The PDK used here is IHP SG13G2 with a modified .lib file: the timing, capacitance and power values were changed, while the .lef, .gds and wire RC files are unchanged. All results below are for the modified .lib, and differ from what the original PDK gives.

`config.mk`:
```
export PLATFORM = ihp-sg13g2
export DESIGN_NAME = seg7_capture
export DESIGN_NICKNAME = d
export VERILOG_FILES = /design/src/rtl/seg7_capture_pkg.sv /design/src/rtl/seg7_to_hex.sv /design/src/rtl/seg7_capture.sv
export SDC_FILE = /design/constraint.sdc
export NUM_CORES = 1
export LEC_CHECK = 0
export BUFFER_PORTS_ARGS = -buffer_cell sg13g2_buf_2
export CAP_MARGIN = 20
export CORE_MARGIN = 20
export CORE_UTILIZATION = 57
export DETAILED_ROUTE_END_ITERATION = 8
export LIB_FILES = /design/modified/sg13g2_stdcell_typ_1p20V_25C.lib
export PLACE_DENSITY = 0.86
export SLEW_MARGIN = 20
export SYNTH_ARGS = -nofsm -noshare
export SYNTH_HDL_FRONTEND = slang
export SYNTH_SLANG_ARGS = --single-unit
export TNS_END_PERCENT = 20
```
`constraint.sdc`:
```
create_clock -name i_clk -period 1.7 [get_ports i_clk]
set_input_delay 0.34 -clock i_clk [delete_from_list [all_inputs] [get_ports i_clk]]
set_output_delay 0.34 -clock i_clk [all_outputs]
set_load 0.05 [all_outputs]
```
`src/rtl/seg7_capture_pkg.sv`:
```
// Shared 7-segment definitions: legal hex codes, blank code, capture FSM states, decoder result.
// Latency: n/a (types and constants only).
// Backpressure: n/a.
// Segment bit order in every 7-bit pattern: bit6=a, bit5=b, bit4=c, bit3=d, bit2=e, bit1=f, bit0=g.
package seg7_capture_pkg;

  // Pattern with no segments lit: a digit intentionally left dark.
  localparam logic [6:0] SEG_BLANK = 7'h00;

  // Segment pattern for each hex value, indexed by the value it displays.
  localparam logic [6:0] SEG_CODE [16] = '{
    7'h7E, 7'h30, 7'h6D, 7'h79, 7'h33, 7'h5B, 7'h5F, 7'h70,
    7'h7F, 7'h7B, 7'h77, 7'h1F, 7'h4E, 7'h3D, 7'h4F, 7'h47
  };

  typedef enum logic [1:0] {
    ST_IDLE  = 2'd0,  // nothing sampled since reset
    ST_TRACK = 2'd1,  // counting a run of identical samples
    ST_HELD  = 2'd2   // run accepted, waiting for the input to move
  } cap_state_t;

  typedef struct packed {
    logic       legal;  // pattern is one of the 16 hex codes
    logic       blank;  // pattern is the all-dark code
    logic [3:0] hex;    // decoded value, 0 unless legal
  } seg_dec_t;

endpackage

```
`src/rtl/seg7_to_hex.sv`:
```
// Reverse lookup from a 7-segment pattern to {legal, blank, hex}.
// Latency: combinational.
// Backpressure: none.
module seg7_to_hex
  import seg7_capture_pkg::*;
(
  input  logic [6:0] i_seg,
  output seg_dec_t   o_dec
);

  // Match the pattern against every legal code; at most one can hit.
  always_comb begin
    o_dec       = '0;
    o_dec.blank = (i_seg == SEG_BLANK);
    for (int k = 0; k < 16; k++) begin
      if (i_seg == SEG_CODE[k]) begin
        o_dec.legal = 1'b1;
        o_dec.hex   = 4'(k);
      end
    end
  end

endmodule

```
`src/rtl/seg7_capture.sv`:
```
// Recovers per-digit hex values from a multiplexed 2-digit 7-segment bus after a stable dwell.
// Latency: outputs update on the STABLE_CYCLES-th consecutive enabled identical sample; o_update follows for one cycle.
// Backpressure: none; the bus is passively sampled, i_en low simply pauses sampling.
module seg7_capture
  import seg7_capture_pkg::*;
#(
  parameter int STABLE_CYCLES = 4
) (
  input  logic       i_clk,
  input  logic       i_rst_n,
  input  logic [6:0] i_seg,
  input  logic       i_digit,
  input  logic       i_en,
  input  logic       i_err_clr,
  output logic [3:0] o_hex0,
  output logic [3:0] o_hex1,
  output logic       o_valid0,
  output logic       o_valid1,
  output logic       o_update,
  output logic       o_err
);

  localparam int              CW       = $clog2(STABLE_CYCLES + 1);
  localparam logic [CW-1:0]   CNT_ONE  = CW'(1);
  localparam logic [CW-1:0]   CNT_LAST = CW'(STABLE_CYCLES - 1);
  localparam logic [CW-1:0]   CNT_FULL = CW'(STABLE_CYCLES);

  cap_state_t    r_state;
  logic [CW-1:0] r_cnt;
  logic [7:0]    r_tuple;
  logic [3:0]    r_hex0;
  logic [3:0]    r_hex1;
  logic          r_valid0;
  logic          r_valid1;
  logic          r_update;
  logic          r_err;

  logic [7:0]    w_tuple;
  logic          w_same;
  seg_dec_t      w_dec;

  assign w_tuple = {i_digit, i_seg};
  assign w_same  = (w_tuple == r_tuple);

  // On an accepting edge the held tuple equals the input, so decoding the
  // register keeps the input pins off the decoder path.
  seg7_to_hex u_dec (
    .i_seg (r_tuple[6:0]),
    .o_dec (w_dec)
  );

  // Run tracking FSM plus the per-digit result registers and sticky error.
  always_ff @(posedge i_clk or negedge i_rst_n) begin
    if (!i_rst_n) begin
      r_state  <= ST_IDLE;
      r_cnt    <= '0;
      r_tuple  <= '0;
      r_hex0   <= '0;
      r_hex1   <= '0;
      r_valid0 <= 1'b0;
      r_valid1 <= 1'b0;
      r_update <= 1'b0;
      r_err    <= 1'b0;
    end else begin
      r_update <= 1'b0;
      // Clear first so an illegal accept on the same edge overrides it.
      if (i_err_clr) r_err <= 1'b0;
      if (i_en) begin
        case (r_state)
          ST_IDLE: begin
            r_tuple <= w_tuple;
            r_cnt   <= CNT_ONE;
            r_state <= ST_TRACK;
          end
          ST_TRACK: begin
            if (!w_same) begin
              r_tuple <= w_tuple;
              r_cnt   <= CNT_ONE;
            end else if (r_cnt == CNT_LAST) begin
              r_cnt    <= CNT_FULL;
              r_state  <= ST_HELD;
              r_update <= 1'b1;
              if (w_dec.legal) begin
                if (r_tuple[7]) begin
                  r_hex1   <= w_dec.hex;
                  r_valid1 <= 1'b1;
                end else begin
                  r_hex0   <= w_dec.hex;
                  r_valid0 <= 1'b1;
                end
              end else begin
                if (r_tuple[7]) r_valid1 <= 1'b0;
                else            r_valid0 <= 1'b0;
                if (!w_dec.blank) r_err <= 1'b1;
              end
            end else begin
              r_cnt <= r_cnt + CNT_ONE;
            end
          end
          ST_HELD: begin
            if (!w_same) begin
              r_tuple <= w_tuple;
              r_cnt   <= CNT_ONE;
              r_state <= ST_TRACK;
            end
          end
          default: begin
            r_state <= ST_IDLE;
            r_cnt   <= '0;
          end
        endcase
      end
    end
  end

  assign o_hex0   = r_hex0;
  assign o_hex1   = r_hex1;
  assign o_valid0 = r_valid0;
  assign o_valid1 = r_valid1;
  assign o_update = r_update;
  assign o_err    = r_err;

endmodule

```
`ihp-sg13g2_excerpts/config.mk`:
```
# Excerpt of ihp-sg13g2/config.mk
# A value set with ?= is a default, which the design's own settings replace.
export DONT_USE_CELLS += \
sg13g2_lgcp_1 \
sg13g2_sighold \
sg13g2_slgcp_1 \
sg13g2_dfrbp_2
export IO_PLACER_V ?= Metal2
export IO_PLACER_H ?= Metal3
export CORE_MARGIN ?= 17.5
export PLACE_DENSITY ?= 0.65
export MIN_ROUTING_LAYER    ?= Metal2
export MAX_ROUTING_LAYER    ?= Metal5
```
`ihp-sg13g2_excerpts/tech.lef`:
```
# Excerpt of ihp-sg13g2/lef/sg13g2_tech.lef
LAYER Metal2
  TYPE ROUTING ;
  DIRECTION VERTICAL ;
  PITCH 0.48 ;
  WIDTH 0.20 ;
END Metal2
LAYER Metal3
  TYPE ROUTING ;
  DIRECTION HORIZONTAL ;
  PITCH 0.42 ;
  WIDTH 0.20 ;
END Metal3
LAYER Metal4
  TYPE ROUTING ;
  DIRECTION VERTICAL ;
  PITCH 0.48 ;
  WIDTH 0.20 ;
END Metal4
LAYER Metal5
  TYPE ROUTING ;
  DIRECTION HORIZONTAL ;
  PITCH 0.42 ;
  WIDTH 0.20 ;
END Metal5
# Excerpt of ihp-sg13g2/lef/sg13g2_stdcell.lef
SITE CoreSite
  CLASS CORE ;
  SIZE 0.48 BY 3.78 ;
END CoreSite
```
`ihp-sg13g2_excerpts/setRC.tcl`:
```
# Excerpt of ihp-sg13g2/setRC.tcl
# kohm/um and pF/um, for estimates until the routed wires are extracted.
set_layer_rc -layer Metal2 -resistance 2.53519E-03 -capacitance 1.69121E-04
set_layer_rc -layer Metal3 -resistance 1.54329E-03 -capacitance 1.82832E-04
set_layer_rc -layer Metal4 -resistance 6.31424E-04 -capacitance 1.66454E-04
set_layer_rc -layer Metal5 -resistance 6.84051E-04 -capacitance 8.57431E-05
set_wire_rc -signal -resistance 2.07259E-03 -capacitance 1.73072E-04
set_wire_rc -clock -resistance 2.48603E-03 -capacitance 1.44812E-04
```
`ihp-sg13g2_excerpts/modified/cells.lib`:
```
/* modified .lib: these are not the original PDK's values */
/* An excerpt, not the whole library; the values are the modified ones that the flow read. Cells:
   for some kinds of gate, the type with the most instances after synthesis of the first run. It
   also covers part of the worst setup path after synthesis of the first run. Some of that path's
   arcs have their delay table, with only the index points near the path's slews and loads. Where
   several tables fit an arc's edges, the slowest sets its delay; tables that set no delay on this
   path are left out. Further tables are examples, with their first few index points only.
   Everything else is left out. */
/* /design/modified/sg13g2_stdcell_typ_1p20V_25C.lib (modified) */
library (sg13g2_stdcell_typ_1p20V_25C) {
  delay_model : table_lookup;
  capacitive_load_unit (1,pf);
  leakage_power_unit : "1pW";
  time_unit : "1ns";
  voltage_unit : "1V";
  input_threshold_pct_fall : 50;
  input_threshold_pct_rise : 50;
  nom_voltage : 1.2;
  output_threshold_pct_fall : 50;
  output_threshold_pct_rise : 50;
  slew_lower_threshold_pct_fall : 20;
  slew_lower_threshold_pct_rise : 20;
  slew_upper_threshold_pct_fall : 80;
  slew_upper_threshold_pct_rise : 80;
  power_lut_template (POWER_7x7ds1) {
    variable_1 : input_transition_time;
    variable_2 : total_output_net_capacitance;
  }
  lu_table_template (TIMING_DELAY_7x7ds1) {
    variable_1 : input_net_transition;
    variable_2 : total_output_net_capacitance;
  }
  power_lut_template (passive_POWER_7x1ds1) {
    variable_1 : input_transition_time;
  }
  cell (sg13g2_a21oi_1) {
    area : 9.072;
    cell_leakage_power : 162.557;
    pin (Y) {
      direction : "output";
      function : "!((A1*A2)+B1)";
    }
    pin (A1) {
      direction : "input";
      capacitance : 0.00301392;
    }
    pin (A2) {
      direction : "input";
      capacitance : 0.00304949;
    }
    pin (B1) {
      direction : "input";
      capacitance : 0.00287829;
    }
  }
  cell (sg13g2_a21oi_2) {
    area : 14.5152;
    pin (Y) {
      direction : "output";
      function : "!((A1*A2)+B1)";
      timing () {
        related_pin : "B1";
        timing_sense : negative_unate;
        timing_type : combinational;
        when : "(A1 * !A2)";
        cell_rise (TIMING_DELAY_7x7ds1) {
          index_1 ("0.174, 0.3294");
          index_2 ("0.001, 0.0468, 0.078");
          values ( \
            "0.0681819, 0.206921, 0.284052", \
            "0.0854498, 0.256946, 0.341272" \
          );
        }
      }
    }
    pin (A1) {
      direction : "input";
      capacitance : 0.00581304;
    }
    pin (A2) {
      direction : "input";
      capacitance : 0.00608028;
    }
    pin (B1) {
      direction : "input";
      capacitance : 0.00564011;
    }
  }
  cell (sg13g2_and2_1) {
    area : 9.072;
    cell_leakage_power : 348.153;
    pin (X) {
      direction : "output";
      function : "(A*B)";
      timing () {
        related_pin : "A";
        timing_sense : positive_unate;
        timing_type : combinational;
        cell_rise (TIMING_DELAY_7x7ds1) {
          index_1 ("0.0186, 0.0966, 0.174");
          index_2 ("0.001, 0.0234");
          values ( \
            "0.0702754, 0.143187", \
            "0.104396, 0.17834", \
            "0.126788, 0.201607" \
          );
        }
      }
    }
    pin (A) {
      direction : "input";
      capacitance : 0.00200862;
    }
    pin (B) {
      direction : "input";
      capacitance : 0.00200353;
    }
  }
  cell (sg13g2_buf_8) {
    area : 23.5872;
    cell_leakage_power : 962.839;
    pin (X) {
      direction : "output";
      function : "A";
      timing () {
        related_pin : "A";
        timing_sense : positive_unate;
        timing_type : combinational;
        cell_rise (TIMING_DELAY_7x7ds1) {
          index_1 ("0.0186, 0.0966");
          index_2 ("0.001, 0.1872");
          values ( \
            "0.0703967, 0.162176", \
            "0.118035, 0.211296" \
          );
        }
      }
      internal_power () {
        related_pin : "A";
        rise_power (POWER_7x7ds1) {
          index_1 ("0.0186, 0.0966, 0.174");
          index_2 ("0.001, 0.1872, 0.312");
          values ( \
            "0.061633, 0.0686819, 0.0690385", \
            "0.0604189, 0.0652965, 0.066983", \
            "0.0611776, 0.0642756, 0.0646607" \
          );
        }
      }
    }
    pin (A) {
      direction : "input";
      capacitance : 0.00676697;
    }
  }
  cell (sg13g2_dfrbpq_1) {
    area : 48.9888;
    cell_leakage_power : 1215.03;
    pin (Q) {
      direction : "output";
      function : "IQ";
      timing () {
        related_pin : "CLK";
        timing_sense : non_unate;
        timing_type : rising_edge;
        cell_rise (TIMING_DELAY_7x7ds1) {
          index_1 ("0.0186, 0.0966");
          index_2 ("0.001, 0.0234");
          values ( \
            "0.176633, 0.250358", \
            "0.219088, 0.293463" \
          );
        }
      }
    }
    pin (CLK) {
      direction : "input";
      capacitance : 0.00243732;
      internal_power () {
        rise_power (passive_POWER_7x1ds1) {
          index_1 ("0.0186, 0.0966");
          values ( \
            "0.0129248, 0.0124728" \
          );
        }
      }
    }
    pin (D) {
      direction : "input";
      capacitance : 0.00124927;
    }
    pin (RESET_B) {
      direction : "input";
      capacitance : 0.00447626;
    }
    ff (IQ,IQN) {
      clear : "RESET_B'";
      clocked_on : "CLK";
      next_state : "D";
    }
  }
  cell (sg13g2_inv_1) {
    area : 5.4432;
    cell_leakage_power : 101.435;
    pin (Y) {
      direction : "output";
      function : "!(A)";
      timing () {
        related_pin : "A";
        timing_sense : negative_unate;
        timing_type : combinational;
        cell_rise (TIMING_DELAY_7x7ds1) {
          index_1 ("0.0186, 0.0966, 0.174");
          index_2 ("0.001, 0.0234, 0.039");
          values ( \
            "0.0215929, 0.0891417, 0.134544", \
            "0.0418251, 0.133748, 0.180959", \
            "0.0519323, 0.169082, 0.221799" \
          );
        }
      }
    }
    pin (A) {
      direction : "input";
      capacitance : 0.00206456;
    }
  }
  cell (sg13g2_mux2_1) {
    area : 18.144;
    cell_leakage_power : 534.556;
    pin (X) {
      direction : "output";
      function : "(!S*A0)+(S*A1)";
      timing () {
        related_pin : "S";
        timing_sense : negative_unate;
        timing_type : combinational;
        when : "(A0 * !A1)";
        cell_fall (TIMING_DELAY_7x7ds1) {
          index_1 ("0.0186, 0.0966");
          index_2 ("0.001, 0.0234");
          values ( \
            "0.098411, 0.145326", \
            "0.122114, 0.168978" \
          );
        }
      }
      internal_power () {
        related_pin : "S";
        rise_power (POWER_7x7ds1) {
          index_1 ("0.0186, 0.0966, 0.174");
          index_2 ("0.001, 0.0234, 0.039");
          values ( \
            "0.0137059, 0.0142806, 0.0143222", \
            "0.013568, 0.0141136, 0.0142017", \
            "0.0135209, 0.0139595, 0.0140526" \
          );
        }
      }
    }
    pin (A0) {
      direction : "input";
      capacitance : 0.00244688;
    }
    pin (A1) {
      direction : "input";
      capacitance : 0.00253846;
    }
    pin (S) {
      direction : "input";
      capacitance : 0.00444427;
    }
  }
  cell (sg13g2_nand2_1) {
    area : 7.2576;
    cell_leakage_power : 194.989;
    pin (Y) {
      direction : "output";
      function : "!(A*B)";
    }
    pin (A) {
      direction : "input";
      capacitance : 0.00271277;
    }
    pin (B) {
      direction : "input";
      capacitance : 0.00279943;
    }
  }
  cell (sg13g2_nand4_1) {
    area : 10.8864;
    pin (Y) {
      direction : "output";
      function : "!(A*B*C*D)";
      timing () {
        related_pin : "C";
        timing_sense : negative_unate;
        timing_type : combinational;
        cell_fall (TIMING_DELAY_7x7ds1) {
          index_1 ("0.0186, 0.0966");
          index_2 ("0.001, 0.0234, 0.039");
          values ( \
            "0.0776059, 0.251972, 0.372029", \
            "0.102743, 0.28136, 0.401825" \
          );
        }
      }
    }
    pin (A) {
      direction : "input";
      capacitance : 0.00269877;
    }
    pin (B) {
      direction : "input";
      capacitance : 0.00282972;
    }
    pin (C) {
      direction : "input";
      capacitance : 0.00284733;
    }
    pin (D) {
      direction : "input";
      capacitance : 0.00281938;
    }
  }
  cell (sg13g2_nor2_1) {
    area : 7.2576;
    cell_leakage_power : 225.552;
    pin (Y) {
      direction : "output";
      function : "!(A+B)";
    }
    pin (A) {
      direction : "input";
      capacitance : 0.00294946;
    }
    pin (B) {
      direction : "input";
      capacitance : 0.00283149;
    }
  }
  cell (sg13g2_nor2_2) {
    area : 10.8864;
    pin (Y) {
      direction : "output";
      function : "!(A+B)";
      timing () {
        related_pin : "B";
        timing_sense : negative_unate;
        timing_type : combinational;
        cell_rise (TIMING_DELAY_7x7ds1) {
          index_1 ("0.0186, 0.0966");
          index_2 ("0.0234, 0.039");
          values ( \
            "0.0913718, 0.133377", \
            "0.122583, 0.165531" \
          );
        }
      }
    }
    pin (A) {
      direction : "input";
      capacitance : 0.00562922;
    }
    pin (B) {
      direction : "input";
      capacitance : 0.00543619;
    }
  }
  cell (sg13g2_o21ai_1) {
    area : 9.072;
    cell_leakage_power : 348.26;
    pin (Y) {
      direction : "output";
      function : "!((A1+A2)*B1)";
      timing () {
        related_pin : "A1";
        timing_sense : negative_unate;
        timing_type : combinational;
        cell_rise (TIMING_DELAY_7x7ds1) {
          index_1 ("0.0186, 0.0966");
          index_2 ("0.001, 0.0234, 0.039");
          values ( \
            "0.0782046, 0.261644, 0.387251", \
            "0.111558, 0.299557, 0.425496" \
          );
        }
      }
    }
    pin (A1) {
      direction : "input";
      capacitance : 0.00246123;
    }
    pin (A2) {
      direction : "input";
      capacitance : 0.00243864;
    }
    pin (B1) {
      direction : "input";
      capacitance : 0.00234303;
    }
  }
  cell (sg13g2_or4_1) {
    area : 14.5152;
    cell_leakage_power : 188.646;
    pin (X) {
      direction : "output";
      function : "(A+B+C+D)";
      timing () {
        related_pin : "A";
        timing_sense : positive_unate;
        timing_type : combinational;
        cell_rise (TIMING_DELAY_7x7ds1) {
          index_1 ("0.0186, 0.0966, 0.174");
          index_2 ("0.001, 0.0234");
          values ( \
            "0.045934, 0.0932899", \
            "0.0752284, 0.12248", \
            "0.0954713, 0.143563" \
          );
        }
      }
    }
    pin (A) {
      direction : "input";
      capacitance : 0.00194089;
    }
    pin (B) {
      direction : "input";
      capacitance : 0.00187286;
    }
    pin (C) {
      direction : "input";
      capacitance : 0.00184829;
    }
    pin (D) {
      direction : "input";
      capacitance : 0.00178672;
    }
  }
  cell (sg13g2_xnor2_1) {
    area : 14.5152;
    cell_leakage_power : 270.726;
    pin (Y) {
      direction : "output";
      function : "!(A^B)";
      timing () {
        related_pin : "A";
        timing_sense : positive_unate;
        timing_type : combinational;
        when : "B";
        cell_rise (TIMING_DELAY_7x7ds1) {
          index_1 ("0.0186, 0.0966");
          index_2 ("0.001, 0.0234, 0.039");
          values ( \
            "0.0539644, 0.104268, 0.13628", \
            "0.0768934, 0.127926, 0.160095" \
          );
        }
      }
    }
    pin (A) {
      direction : "input";
      capacitance : 0.00410391;
    }
    pin (B) {
      direction : "input";
      capacitance : 0.00371447;
    }
  }
}
```
Results with the modified .lib:
## The excerpt's cells in the synthesized netlist of the first run

Instances and area:

| cell type | number | area of all instances (um2) |
|---|---|---|
| dfrbpq_1 | 25 | 1224.7 |
| o21ai_1 | 17 | 154.2 |
| mux2_1 | 13 | 235.9 |
| nand2_1 | 13 | 94.3 |
| inv_1 | 10 | 54.4 |
| nor2_1 | 9 | 65.3 |
| xnor2_1 | 8 | 116.1 |
| buf_8 | 7 | 165.1 |
| nand4_1 | 7 | 76.2 |
| a21oi_1 | 7 | 63.5 |
| and2_1 | 3 | 27.2 |
| a21oi_2 | 2 | 29.0 |
| or4_1 | 1 | 14.5 |
| nor2_2 | 1 | 10.9 |
| other types (15) | 45 | 478.9 |
| all cells | 168 | 2810.4 |

## Cell delays on the worst setup path before layout of the first run

OpenSTA, ideal clock, no wires.

- Path type: reg2reg
- Clock arrival at the launching flip-flop: 0.0000 ns

Arcs:

| cell type | arc | edge in and out | input slew (ns) | fanout | load (pF) | cell delay (ns) |
|---|---|---|---|---|---|---|
| dfrbpq_1 | CLK -> Q | rise -> rise | 0.0000 | 5 | 0.0177 | 0.2213 |
| buf_8 | A -> X | rise -> rise | 0.0917 | 10 | 0.0273 | 0.1282 |
| xnor2_1 | A -> Y | rise -> rise | 0.0382 | 1 | 0.0030 | 0.0641 |
| nand4_1 | C -> Y | rise -> fall | 0.0418 | 1 | 0.0053 | 0.1187 |
| nor2_2 | B -> Y | fall -> rise | 0.0963 | 10 | 0.0284 | 0.1363 |
| nand4_1 | B -> Y | rise -> fall | 0.1281 | 4 | 0.0129 | 0.2006 |
| a21oi_2 | B1 -> Y | fall -> rise | 0.1788 | 4 | 0.0162 | 0.1150 |
| mux2_1 | S -> X | rise -> fall | 0.0962 | 1 | 0.0013 | 0.1225 |

- Arrival time: 1.1067 ns
- Required time: 1.5646 ns
- Setup slack: 0.4579 ns

Results with the modified .lib:
==> flow_summary.yaml, run 1 <==
status:
  outcome: "finished clean"
placed_design:
  portBuffers: 23
  place_hpwl_mm: 3.954
  gp_congestion: 0.5099
  placed_area_sq_um: 2950
critical_path:
  worstReg2RegEnd: "o_err$_DFF_PN0_"
  end_kind: "flop"
  required_ns: 1.79
  worstReg2RegStart: "r_tuple[4]$_DFFE_PN0P_"
  crit_fanout: 8
  r2r_slack_ns: 0.23
  crit_arrival_ns: 1.56
  reg2reg_depth: 8
  critPathLaunchType: "flop"
  critPathKind: "flop to flop"
clock_network:
  post-cts-setup-buffers: 0
  cts.htree.levels: 2
  cts_buffers: 5
  clk_path_buf_depth: 2
  cts_resized: 0
  cts.clk_slew.worst_paths_ns: 0.06
  cts-root-buf: "buf_4"
  clock_latency_ns: 0.24
  cts_tree: "built"
  clock_sinks: 25
  hold_buffers: 0
hold_path:
  worstHoldPathCells: 2
  holdPathEnd: "r_tuple[0]$_DFFE_PN0P_"
  holdCritStartpoint: "i_seg[0]"
  min_path_type: "primary input to flop"
drt:
  drt_iter0_drc: 116
  avgRoutedWirePerCell_microns: 23.51
  drcViolationCount: 0
  first_pass_iters: 4
  viasPerCell: 6.369
  ant_nets: 0
  finalWirelength_mm: 4.844
  vias: 1312
grt:
  grt_max_degree: 9
  grt_overflow_total: 0
  track_usage_pct: 5.784
  grt_pass1_vias: 1321
  grt_pass1_wl_mm: 7.963
  antenna_found_initial: 0
synth:
  yosys_register_bits: 25
  syn-num-nets: 180
  synthTopCellsByCount: "dfrbpq_1, o21ai_1, mux2_1, nand2_1, inv_1"
  synth.top_cell.area_share_pct: 43.58
  yosys.cell_types.count: 29
  ys.flop_type: "dfrbpq_1"
  synth_area_sq_um: 2811
  yosysSeqAreaShare_pct: 43.58
  synth_most_common_cell: "dfrbpq_1"
  yosys.area.top_type: "dfrbpq_1"
  synth_area_leaders: "dfrbpq_1, mux2_1, buf_8"
  syn_area_per_cell_sq_um: 16.73
  synthCells: 168
  yosysWarningCount: 1
cells_and_area:
  design_area_sq_um: 3066
  syn_to_final_growth_pct: 9.103
  drive_gt1_share_pct: 17.96
  nFillCells: 213
  diodes: 0
  nNetsFinal: 217
timing:
  fin_crit_ns: 1.468
  final_max_slew_viol_count: 0
  tightest_slew_ns: 0.3833
  max_freq_mhz: 681.4
  hold_violations: 0
  drv_fanout: 0
  finalClockSkew_ns: 0.007708
  fin_setup_tns_ns: 0
  rsz0062_at_grt: "no"
  finalSetupViolations: 0
  final.period_utilization_pct: 86.33
  slew_headroom_pct: 84.71
floorplan:
  fp.dieW_microns: 110.2
  taps: 0
  start_util_pct: 62.84
  core_area_sq_um: 4473
  io-pin-count: 24
  rows: 17
  dieArea_sq_um: 12150
  die_h_microns: 110.2
power_and_ir_drop:
  p_per_area_nw_per_um2: 507.4
  power_mw: 1.556
  leakagePower_nw: 260.2
  ir_drop_v: 0.02995
run:
  drv_cap: 0
## critical path, cell delays in order (launching register included)
cell and delay [ns]:
dfrbpq_1 0.32, buf_1 0.17, xnor2_1 0.08, nand4_1 0.11
nor2_2 0.11, buf_1 0.20, nand3_1 0.14, a21o_1 0.12
o21ai_1 0.09
## final cells by class
| class | count | area [sq um] | share of cell area [%] |
|---|---|---|---|
| inverters | 11 | 61.69 | 2.012 |
| flip-flops and latches | 25 | 1225 | 39.94 |
| multi-input cells | 122 | 1332 | 43.43 |
| clock buffers | 8 | 116.1 | 3.787 |
| repair buffers | 40 | 332.0 | 10.83 |
## how the worst max path moves through the flow
stage | startpoint | cells past startpoint | slack (ns) | to
final | r_tuple[4]$_DFFE_PN0P_ | 8 | 0.23 | o_err$_DFF_PN0_
after CTS | r_tuple[4]$_DFFE_PN0P_ | 8 | 0.23 | o_err$_DFF_PN0_
after global placement | i_seg[0] | 8 | 0.30 | o_err$_DFF_PN0_
after floorplan | r_tuple[1]$_DFFE_PN0P_ | 7 | 0.46 | o_hex0[0]$_DFFE_PN0P_
after detailed placement | r_tuple[4]$_DFFE_PN0P_ | 8 | 0.26 | o_err$_DFF_PN0_
after global routing | r_tuple[4]$_DFFE_PN0P_ | 8 | 0.10 | o_err$_DFF_PN0_
## sequential cells by signal (all words and copies together), names as in the netlist
signal / cells
o_update: 1
r_tuple: 8
r_cnt: 3
o_hex0: 4
o_valid0: 1
o_hex1: 4
o_err: 1
r_state: 2
o_valid1: 1
## report_power, final
group / internal (mW) / switching (mW) / total [mW]
combinational: 0.109 / 0.0808 / 0.190
clock: 0.286 / 0.110 / 0.396
sequential: 0.947 / 0.0231 / 0.970
## layout by cell type, fill, tap and decap left out, types with 2 or more instances in the layout
cell,netlist,routed
and2_1,3,3
nor3_1,6,6
a21o_1,6,6
dfrbpq_1,25,25
nand4_1,7,7
xnor2_1,8,8
nand2b_1,5,5
a21oi_1,7,7
mux2_1,13,13
inv_1,10,10
buf_4,0,8
nor2_1,9,9
nor4_1,3,3
o21ai_1,17,17
nand2_1,13,13
a21oi_2,2,2
nand3b_1,4,4
buf_1,0,17
nand3_1,7,7
buf_2,3,23
a22oi_1,4,4
## per-stage QoR
stage                     cells  setup slack (ns)  hold slack (ns)  utilization (%)
after CTS                   206            0.2314           0.2762            68.56
after floorplan             168            0.4579           0.3061                -
after global placement      198            0.2958           0.3000            65.96
final                       206            0.2324           0.2831            68.56
after detailed placement    198            0.2613           0.2992            65.96
after global routing        206            0.1002           0.2632            68.56
## cells by family after synthesis
kind of cell | Yosys count | synth area share [%]
flip-flops | 25 | 43.58
AO/OA/AOI/OAI | 37 | 13.55
buffers and inverters | 21 | 9.039
XOR/XNOR | 8 | 4.132
AND/OR/NAND/NOR | 63 | 20.60
multiplexers | 14 | 9.103
## layer usage
metal	track usage [%]	vias up	routed length, microns
Metal1	-	688	-
Metal2	14.93	572	2495
Metal3	8.856	52	2109
Metal4	0.1571	0	238
Metal5	0	-	0
Note: power is estimated with default switching activity, not from simulation.
==> run 2: changes to the inputs <==
--- a/config.mk
+++ b/config.mk
@@ -8,10 +8,11 @@
 export BUFFER_PORTS_ARGS = -buffer_cell sg13g2_buf_2
 export CAP_MARGIN = 20
 export CORE_MARGIN = 20
-export CORE_UTILIZATION = 57
+export CORE_UTILIZATION = 52
+export CTS_BUF_LIST = sg13g2_buf_2
 export DETAILED_ROUTE_END_ITERATION = 8
 export LIB_FILES = /design/modified/sg13g2_stdcell_typ_1p20V_25C.lib
-export PLACE_DENSITY = 0.86
+export PLACE_DENSITY = 0.79
 export SLEW_MARGIN = 20
 export SYNTH_ARGS = -nofsm -noshare
 export SYNTH_HDL_FRONTEND = slang
Results with the modified .lib:
==> run 2 against run 1 <==
Compared with the run above: combinational power down 3%; utilization shrank 8.0 points; sequential power fell by 0.6%; design area is 1.9% lower; flip-flop and latch count stayed put; setup slack gained 0.024 ns; fmax up 1.7%; sequential share of layout area grew 0.77 points; count of clock-buffer cells in the layout did not move; clock power fell by 33%; register-to-register slack gained 0.02 ns; critical endpoint is now o_hex0[1]$_DFFE_PN0P_.
==> flow_summary.yaml, run 2 (synthesis results as in run 1) <==
critical_path:
  end_kind: "flop"
  crit_fanout: 8
  r2r_slack_ns: 0.26
  max_stage_delay_ns: 0.32
  critPathLaunchType: "flop"
  critPathKind: "flop to flop"
  required_ns: 1.82
  crit_arrival_ns: 1.56
  crit_slowest_cell: "dfrbpq_1"
  path_cells: "buf_1, or2_2, o21ai_1, a221oi_1, and4_1, a21oi_2, mux2_1"
drt:
  avgRoutedWirePerCell_microns: 23.66
  vias: 1340
  drt_iter0_drc: 123
  viasPerCell: 6.569
  finalWirelength_mm: 4.826
  drcViolationCount: 0
  ant_nets: 0
  first_pass_iters: 4
placed_design:
  place_hpwl_mm: 3.840
  placed_area_sq_um: 2936
  dp_slack_ns: 0.2858
  gp_congestion: 0.5108
  placed_cells: 196
  portBuffers: 23
timing:
  finalClockSkew_ns: 0.01237
  fin_setup_tns_ns: 0
  fin_ws_ns: 0.2566
  hold_violations: 0
  final_max_slew_viol_count: 0
  final.period_utilization_pct: 84.91
  max_freq_mhz: 692.8
  drv_fanout: 0
  rsz0062_at_grt: "no"
  finalSetupViolations: 0
  slew_headroom_pct: 84.78
  tightest_slew_ns: 0.3816
  fin_crit_ns: 1.443
power_and_ir_drop:
  p_switching_uw: 212.5
  p_int_mw: 1.200
  power_mw: 1.412
  leakagePower_nw: 339.8
  clkPwrFrac_pct: 18.7
  p_comb_share_pct: 13.1
  p_per_area_nw_per_um2: 469.5
  ir_drop_v: 0.003174
  seq_power_share_pct: 68.3
  swShare_pct: 15.05
floorplan:
  dieArea_sq_um: 12890
  start_util_pct: 56.62
  rows: 18
  die_h_microns: 113.5
  io-pin-count: 24
  taps: 0
  core_area_sq_um: 4964
  fp.dieW_microns: 113.5
hold_path:
  min_path_type: "primary input to flop"
clock_network:
  cts-root-buf: "buf_2"
  cts_resized: 0
  hold_buffers: 0
  clock_sinks: 25
  clock_latency_ns: 0.25
  cts_buffers: 5
  clk_path_buf_depth: 2
  cts.clk_slew.worst_paths_ns: 0.09
  cts_tree: "built"
  post-cts-setup-buffers: 0
  cts.htree.levels: 2
cells_and_area:
  drive_gt1_share_pct: 18.14
  nFillCells: 272
  final_cell_mix: "buf_2, dfrbpq_1, o21ai_1"
  top_register: "r_tuple"
  diodes: 0
  design_area_sq_um: 3008
  largest_register_ffs: 8
  layout_commonest_cell: "buf_2"
  syn_to_final_growth_pct: 7.037
  stdcell_count: 204
  nNetsFinal: 215
grt:
  grt_pass1_vias: 1253
  grt_max_degree: 9
  track_usage_pct: 5.430
  antenna_found_initial: 0
  grt_pass1_wl_mm: 7.819
  grt_overflow_total: 0
run:
  drv_cap: 0
status:
  outcome: "finished clean"
[run 2: final timing paths]
kind	from	to	cells after the start
setup reg to reg	r_tuple[3]$_DFFE_PN0P_	o_hex0[1]$_DFFE_PN0P_	7
hold reg to reg	o_hex0[0]$_DFFE_PN0P_	o_hex0[0]$_DFFE_PN0P_	1
max in group asynchronous	i_rst_n	o_hex1[1]$_DFFE_PN0P_	2
min in group asynchronous	i_rst_n	o_hex0[3]$_DFFE_PN0P_	1
setup / recovery	r_tuple[3]$_DFFE_PN0P_	o_hex0[1]$_DFFE_PN0P_	7
hold / removal	i_seg[5]	r_tuple[5]$_DFFE_PN0P_	2
[run 2: area by class of cell]
| class | instances | area, sq um | share of cell area, % |
|---|---|---|---|
| Clock buffer | 8 | 72.58 | 2.413 |
| Inverter | 11 | 61.69 | 2.051 |
| Multi-Input combinational cell | 122 | 1332 | 44.27 |
| Sequential cell | 25 | 1225 | 40.71 |
| Timing Repair Buffer | 38 | 317.5 | 10.55 |
[run 2: power by group through the flow]
stage               clock network [mW]  registers [mW]  logic (mW)
floorplan                            0           0.972       0.194
global placement                     0           0.984       0.176
detailed placement                   0           0.986       0.181
CTS                              0.270           0.963       0.183
global route                     0.290           0.965       0.201
finish                           0.264           0.964       0.184
[run 2: through the flow]
step / util [%] / hold WS, ns
floorplan: - / 0.3061
global placement: 59.14 / 0.2985
detailed placement: 59.14 / 0.3014
CTS: 60.60 / 0.2466
global route: 60.60 / 0.2217
finish: 60.60 / 0.2603
[run 2: per-layer routing]
layer	wire, microns	global-route usage, %
Metal4	296	0.1140
Metal5	0	0
Metal3	2146	8.124
Metal2	2383	14.29
[run 2: critical path: cells and delay by family, from the launching register on]
| family | cells | cell delay (ns) |
|---|---|---|
| flip-flops | 1 | 0.32 |
| multiplexers | 1 | 0.10 |
| AND/OR/NAND/NOR | 2 | 0.36 |
| AO/OA/AOI/OAI | 3 | 0.33 |
| buffers and inverters | 1 | 0.20 |
==> run 3: changes to the inputs <==
--- a/config.mk
+++ b/config.mk
@@ -12,7 +12,7 @@
 export CTS_BUF_LIST = sg13g2_buf_2
 export DETAILED_ROUTE_END_ITERATION = 8
 export LIB_FILES = /design/modified/sg13g2_stdcell_typ_1p20V_25C.lib
-export PLACE_DENSITY = 0.79
+export PLACE_DENSITY = 0.82
 export SLEW_MARGIN = 20
 export SYNTH_ARGS = -nofsm -noshare
 export SYNTH_HDL_FRONTEND = slang
==> constraint.sdc (replaced) <==
create_clock -name i_clk -period 1.3 [get_ports i_clk]
set_input_delay 0.26 -clock i_clk [delete_from_list [all_inputs] [get_ports i_clk]]
set_output_delay 0.26 -clock i_clk [all_outputs]
set_load 0.05 [all_outputs]
Results with the modified .lib:
==> run 3 against run 2 <==
Compared with the run above: utilization grew 5.1 points; sequential share of layout area shrank 2.8 points; sequential power grew 32%; non-clock buffer count grew 25; largest cell class unchanged.
==> flow_summary.yaml, run 3 (synthesis results as in run 1) <==
status:
  outcome: "finished clean"
drt:
  drcViolationCount: 0
  ant_nets: 0
  first_pass_iters: 4
  drt-metal2-wl_mm: 3.187
  vias: 1465
  wl_metal4_microns: 388
  finalWirelength_mm: 5.517
  drt_iter0_drc: 150
  route.metal3.wl_mm: 1.941
  avgRoutedWirePerCell_microns: 24.09
  viasPerCell: 6.397
hold_path:
  holdPathEnd: "r_tuple[2]$_DFFE_PN0P_"
  min_path_type: "primary input to flop"
  holdCritStartpoint: "i_seg[2]"
  worstHoldPathCells: 2
clock_network:
  clock_sinks: 25
  cts_tree: "built"
  cts-root-buf: "buf_2"
  clk_path_buf_depth: 2
  cts_buffers: 5
  hold_buffers: 0
  cts.clk_slew.worst_paths_ns: 0.09
  cts.htree.levels: 2
  clock_latency_ns: 0.26
timing:
  hold_violations: 0
  fin_crit_ns: 1.254
  drv_fanout: 0
  fin_setup_tns_ns: 0
  max_freq_mhz: 797.2
  finalSetupViolations: 0
  slew_headroom_pct: 84.76
  final.period_utilization_pct: 96.49
  finalClockSkew_ns: 0.01094
  rsz0062_at_grt: "yes"
  tightest_slew_ns: 0.3822
  final_max_slew_viol_count: 0
power_and_ir_drop:
  p_per_area_nw_per_um2: 589.2
  p_switching_uw: 302.6
  p_comb_share_pct: 15.8
  leakagePower_nw: 316.3
  clkPwrFrac_pct: 18.1
  seq_power_share_pct: 66.1
  power_mw: 1.921
  p_int_mw: 1.618
  swShare_pct: 15.75
  ir_drop_v: 0.007685
cells_and_area:
  drive_gt1_share_pct: 24.45
  nNetsFinal: 240
  finish.utilization_pct: 65.68
  largest_register_ffs: 8
  final_cell_mix: "buf_2, buf_1, dfrbpq_1"
  diodes: 0
  syn_to_final_growth_pct: 16.01
  design_area_sq_um: 3260
  top_register: "r_tuple"
critical_path:
  crit_fanout: 8
  end_kind: "flop"
  worstReg2RegStart: "r_tuple[6]$_DFFE_PN0P_"
  crit_slowest_cell: "dfrbpq_2"
  r2r_slack_ns: 0.05
  critPathTopFamily: "simple AND/OR/NAND/NOR gates"
  critPathKind: "flop to flop"
  cp_num_buf_inv: 1
  worstReg2RegEnd: "o_hex0[3]$_DFFE_PN0P_"
  required_ns: 1.42
  path_cells: "xnor2_1, nand4_1, nor2_2, nand4_1, buf_2, o21ai_1, o21ai_1"
  max_stage_delay_ns: 0.28
  critPathLaunchType: "flop"
  reg2reg_depth: 7
  crit_arrival_ns: 1.38
grt:
  track_usage_pct: 6.011
  grt_pass1_wl_mm: 8.532
  antenna_found_initial: 0
  grt_pass1_vias: 1351
  grt_overflow_total: 0
  grt_max_degree: 9
placed_design:
  placed_area_sq_um: 3041
  gp_congestion: 0.4716
  portBuffers: 23
  place_hpwl_mm: 4.222
floorplan:
  io-pin-count: 24
  start_util_pct: 56.62
  taps: 0
  core_area_sq_um: 4964
  die_h_microns: 113.5
  dieArea_sq_um: 12890
  rows: 18
  fp.dieW_microns: 113.5
run:
  drv_cap: 0
[run 3: changes by cell type in the layout (fill, tap and decap cells not counted), moves of 2 or more]
cell,delta
buf_1,+20
dfrbpq_1,-7
dfrbpq_2,+7
buf_2,+4
and2_1,-2
and2_2,+2
nand2_1,-2
nand2_2,+2
nor4_1,-2
nor4_2,+2
[run 3: how the worst max path moves through the flow]
| stage | start | cells past startpoint | end |
|---|---|---|---|
| 3_3_place_gp | i_seg[0] | 7 | o_hex0[0]$_DFFE_PN0P_ |
| 5_1_grt | r_cnt[0]$_DFFE_PN0P_ | 6 | o_err$_DFF_PN0_ |
| 6_report | r_tuple[6]$_DFFE_PN0P_ | 7 | o_hex0[3]$_DFFE_PN0P_ |
| 2_1_floorplan | r_tuple[1]$_DFFE_PN0P_ | 7 | o_hex0[0]$_DFFE_PN0P_ |
| 4_1_cts | r_tuple[3]$_DFFE_PN0P_ | 6 | o_hex0[3]$_DFFE_PN0P_ |
| 3_5_place_dp | i_seg[0] | 7 | o_hex0[3]$_DFFE_PN0P_ |
[run 3: metrics by stage]
step	std cells	hold slack, ns	setup WS, ns
2_1_floorplan	168	0.3061	0.05794
3_3_place_gp	210	0.3002	0.02975
3_5_place_dp	210	0.3034	-0.06200
4_1_cts	219	0.1682	0.0001681
5_1_grt	229	0.1560	-0.03886
6_report	229	0.1791	0.04565
[run 3: area by class of cell]
| type | instances | area (sq um) |
|---|---|---|
| multi-input combinational | 122 | 1366 |
| clock buffer | 8 | 72.58 |
| sequential | 25 | 1237 |
| timing repair buffer | 63 | 522.5 |
| fill | 232 | 1704 |
| inverter | 11 | 61.69 |
[run 3: what timing repair did]
item	in CTS	in global routing
resized for setup	7	10
setup endpoints to repair	11	22
setup buffers	1	10
pin swaps	3	7
[run 3: per-layer routing]
layer   share of wire, %  vias up  GRT usage (%)
Metal5                 0        -              0
Metal4               7.0        0         0.2281
Metal3                35       71          7.640
Metal2                58      664          17.52
Metal1                 -      730              -
[run 3: power groups by stage]
| stage | Sequential [mW] | Combinational [mW] | Clock [mW] |
|---|---|---|---|
| global placement | 1.29 | 0.249 | 0 |
| CTS | 1.27 | 0.265 | 0.352 |
| global route | 1.27 | 0.327 | 0.374 |
| detailed placement | 1.29 | 0.262 | 0 |
| finish | 1.27 | 0.303 | 0.348 |
| floorplan | 1.27 | 0.254 | 0 |
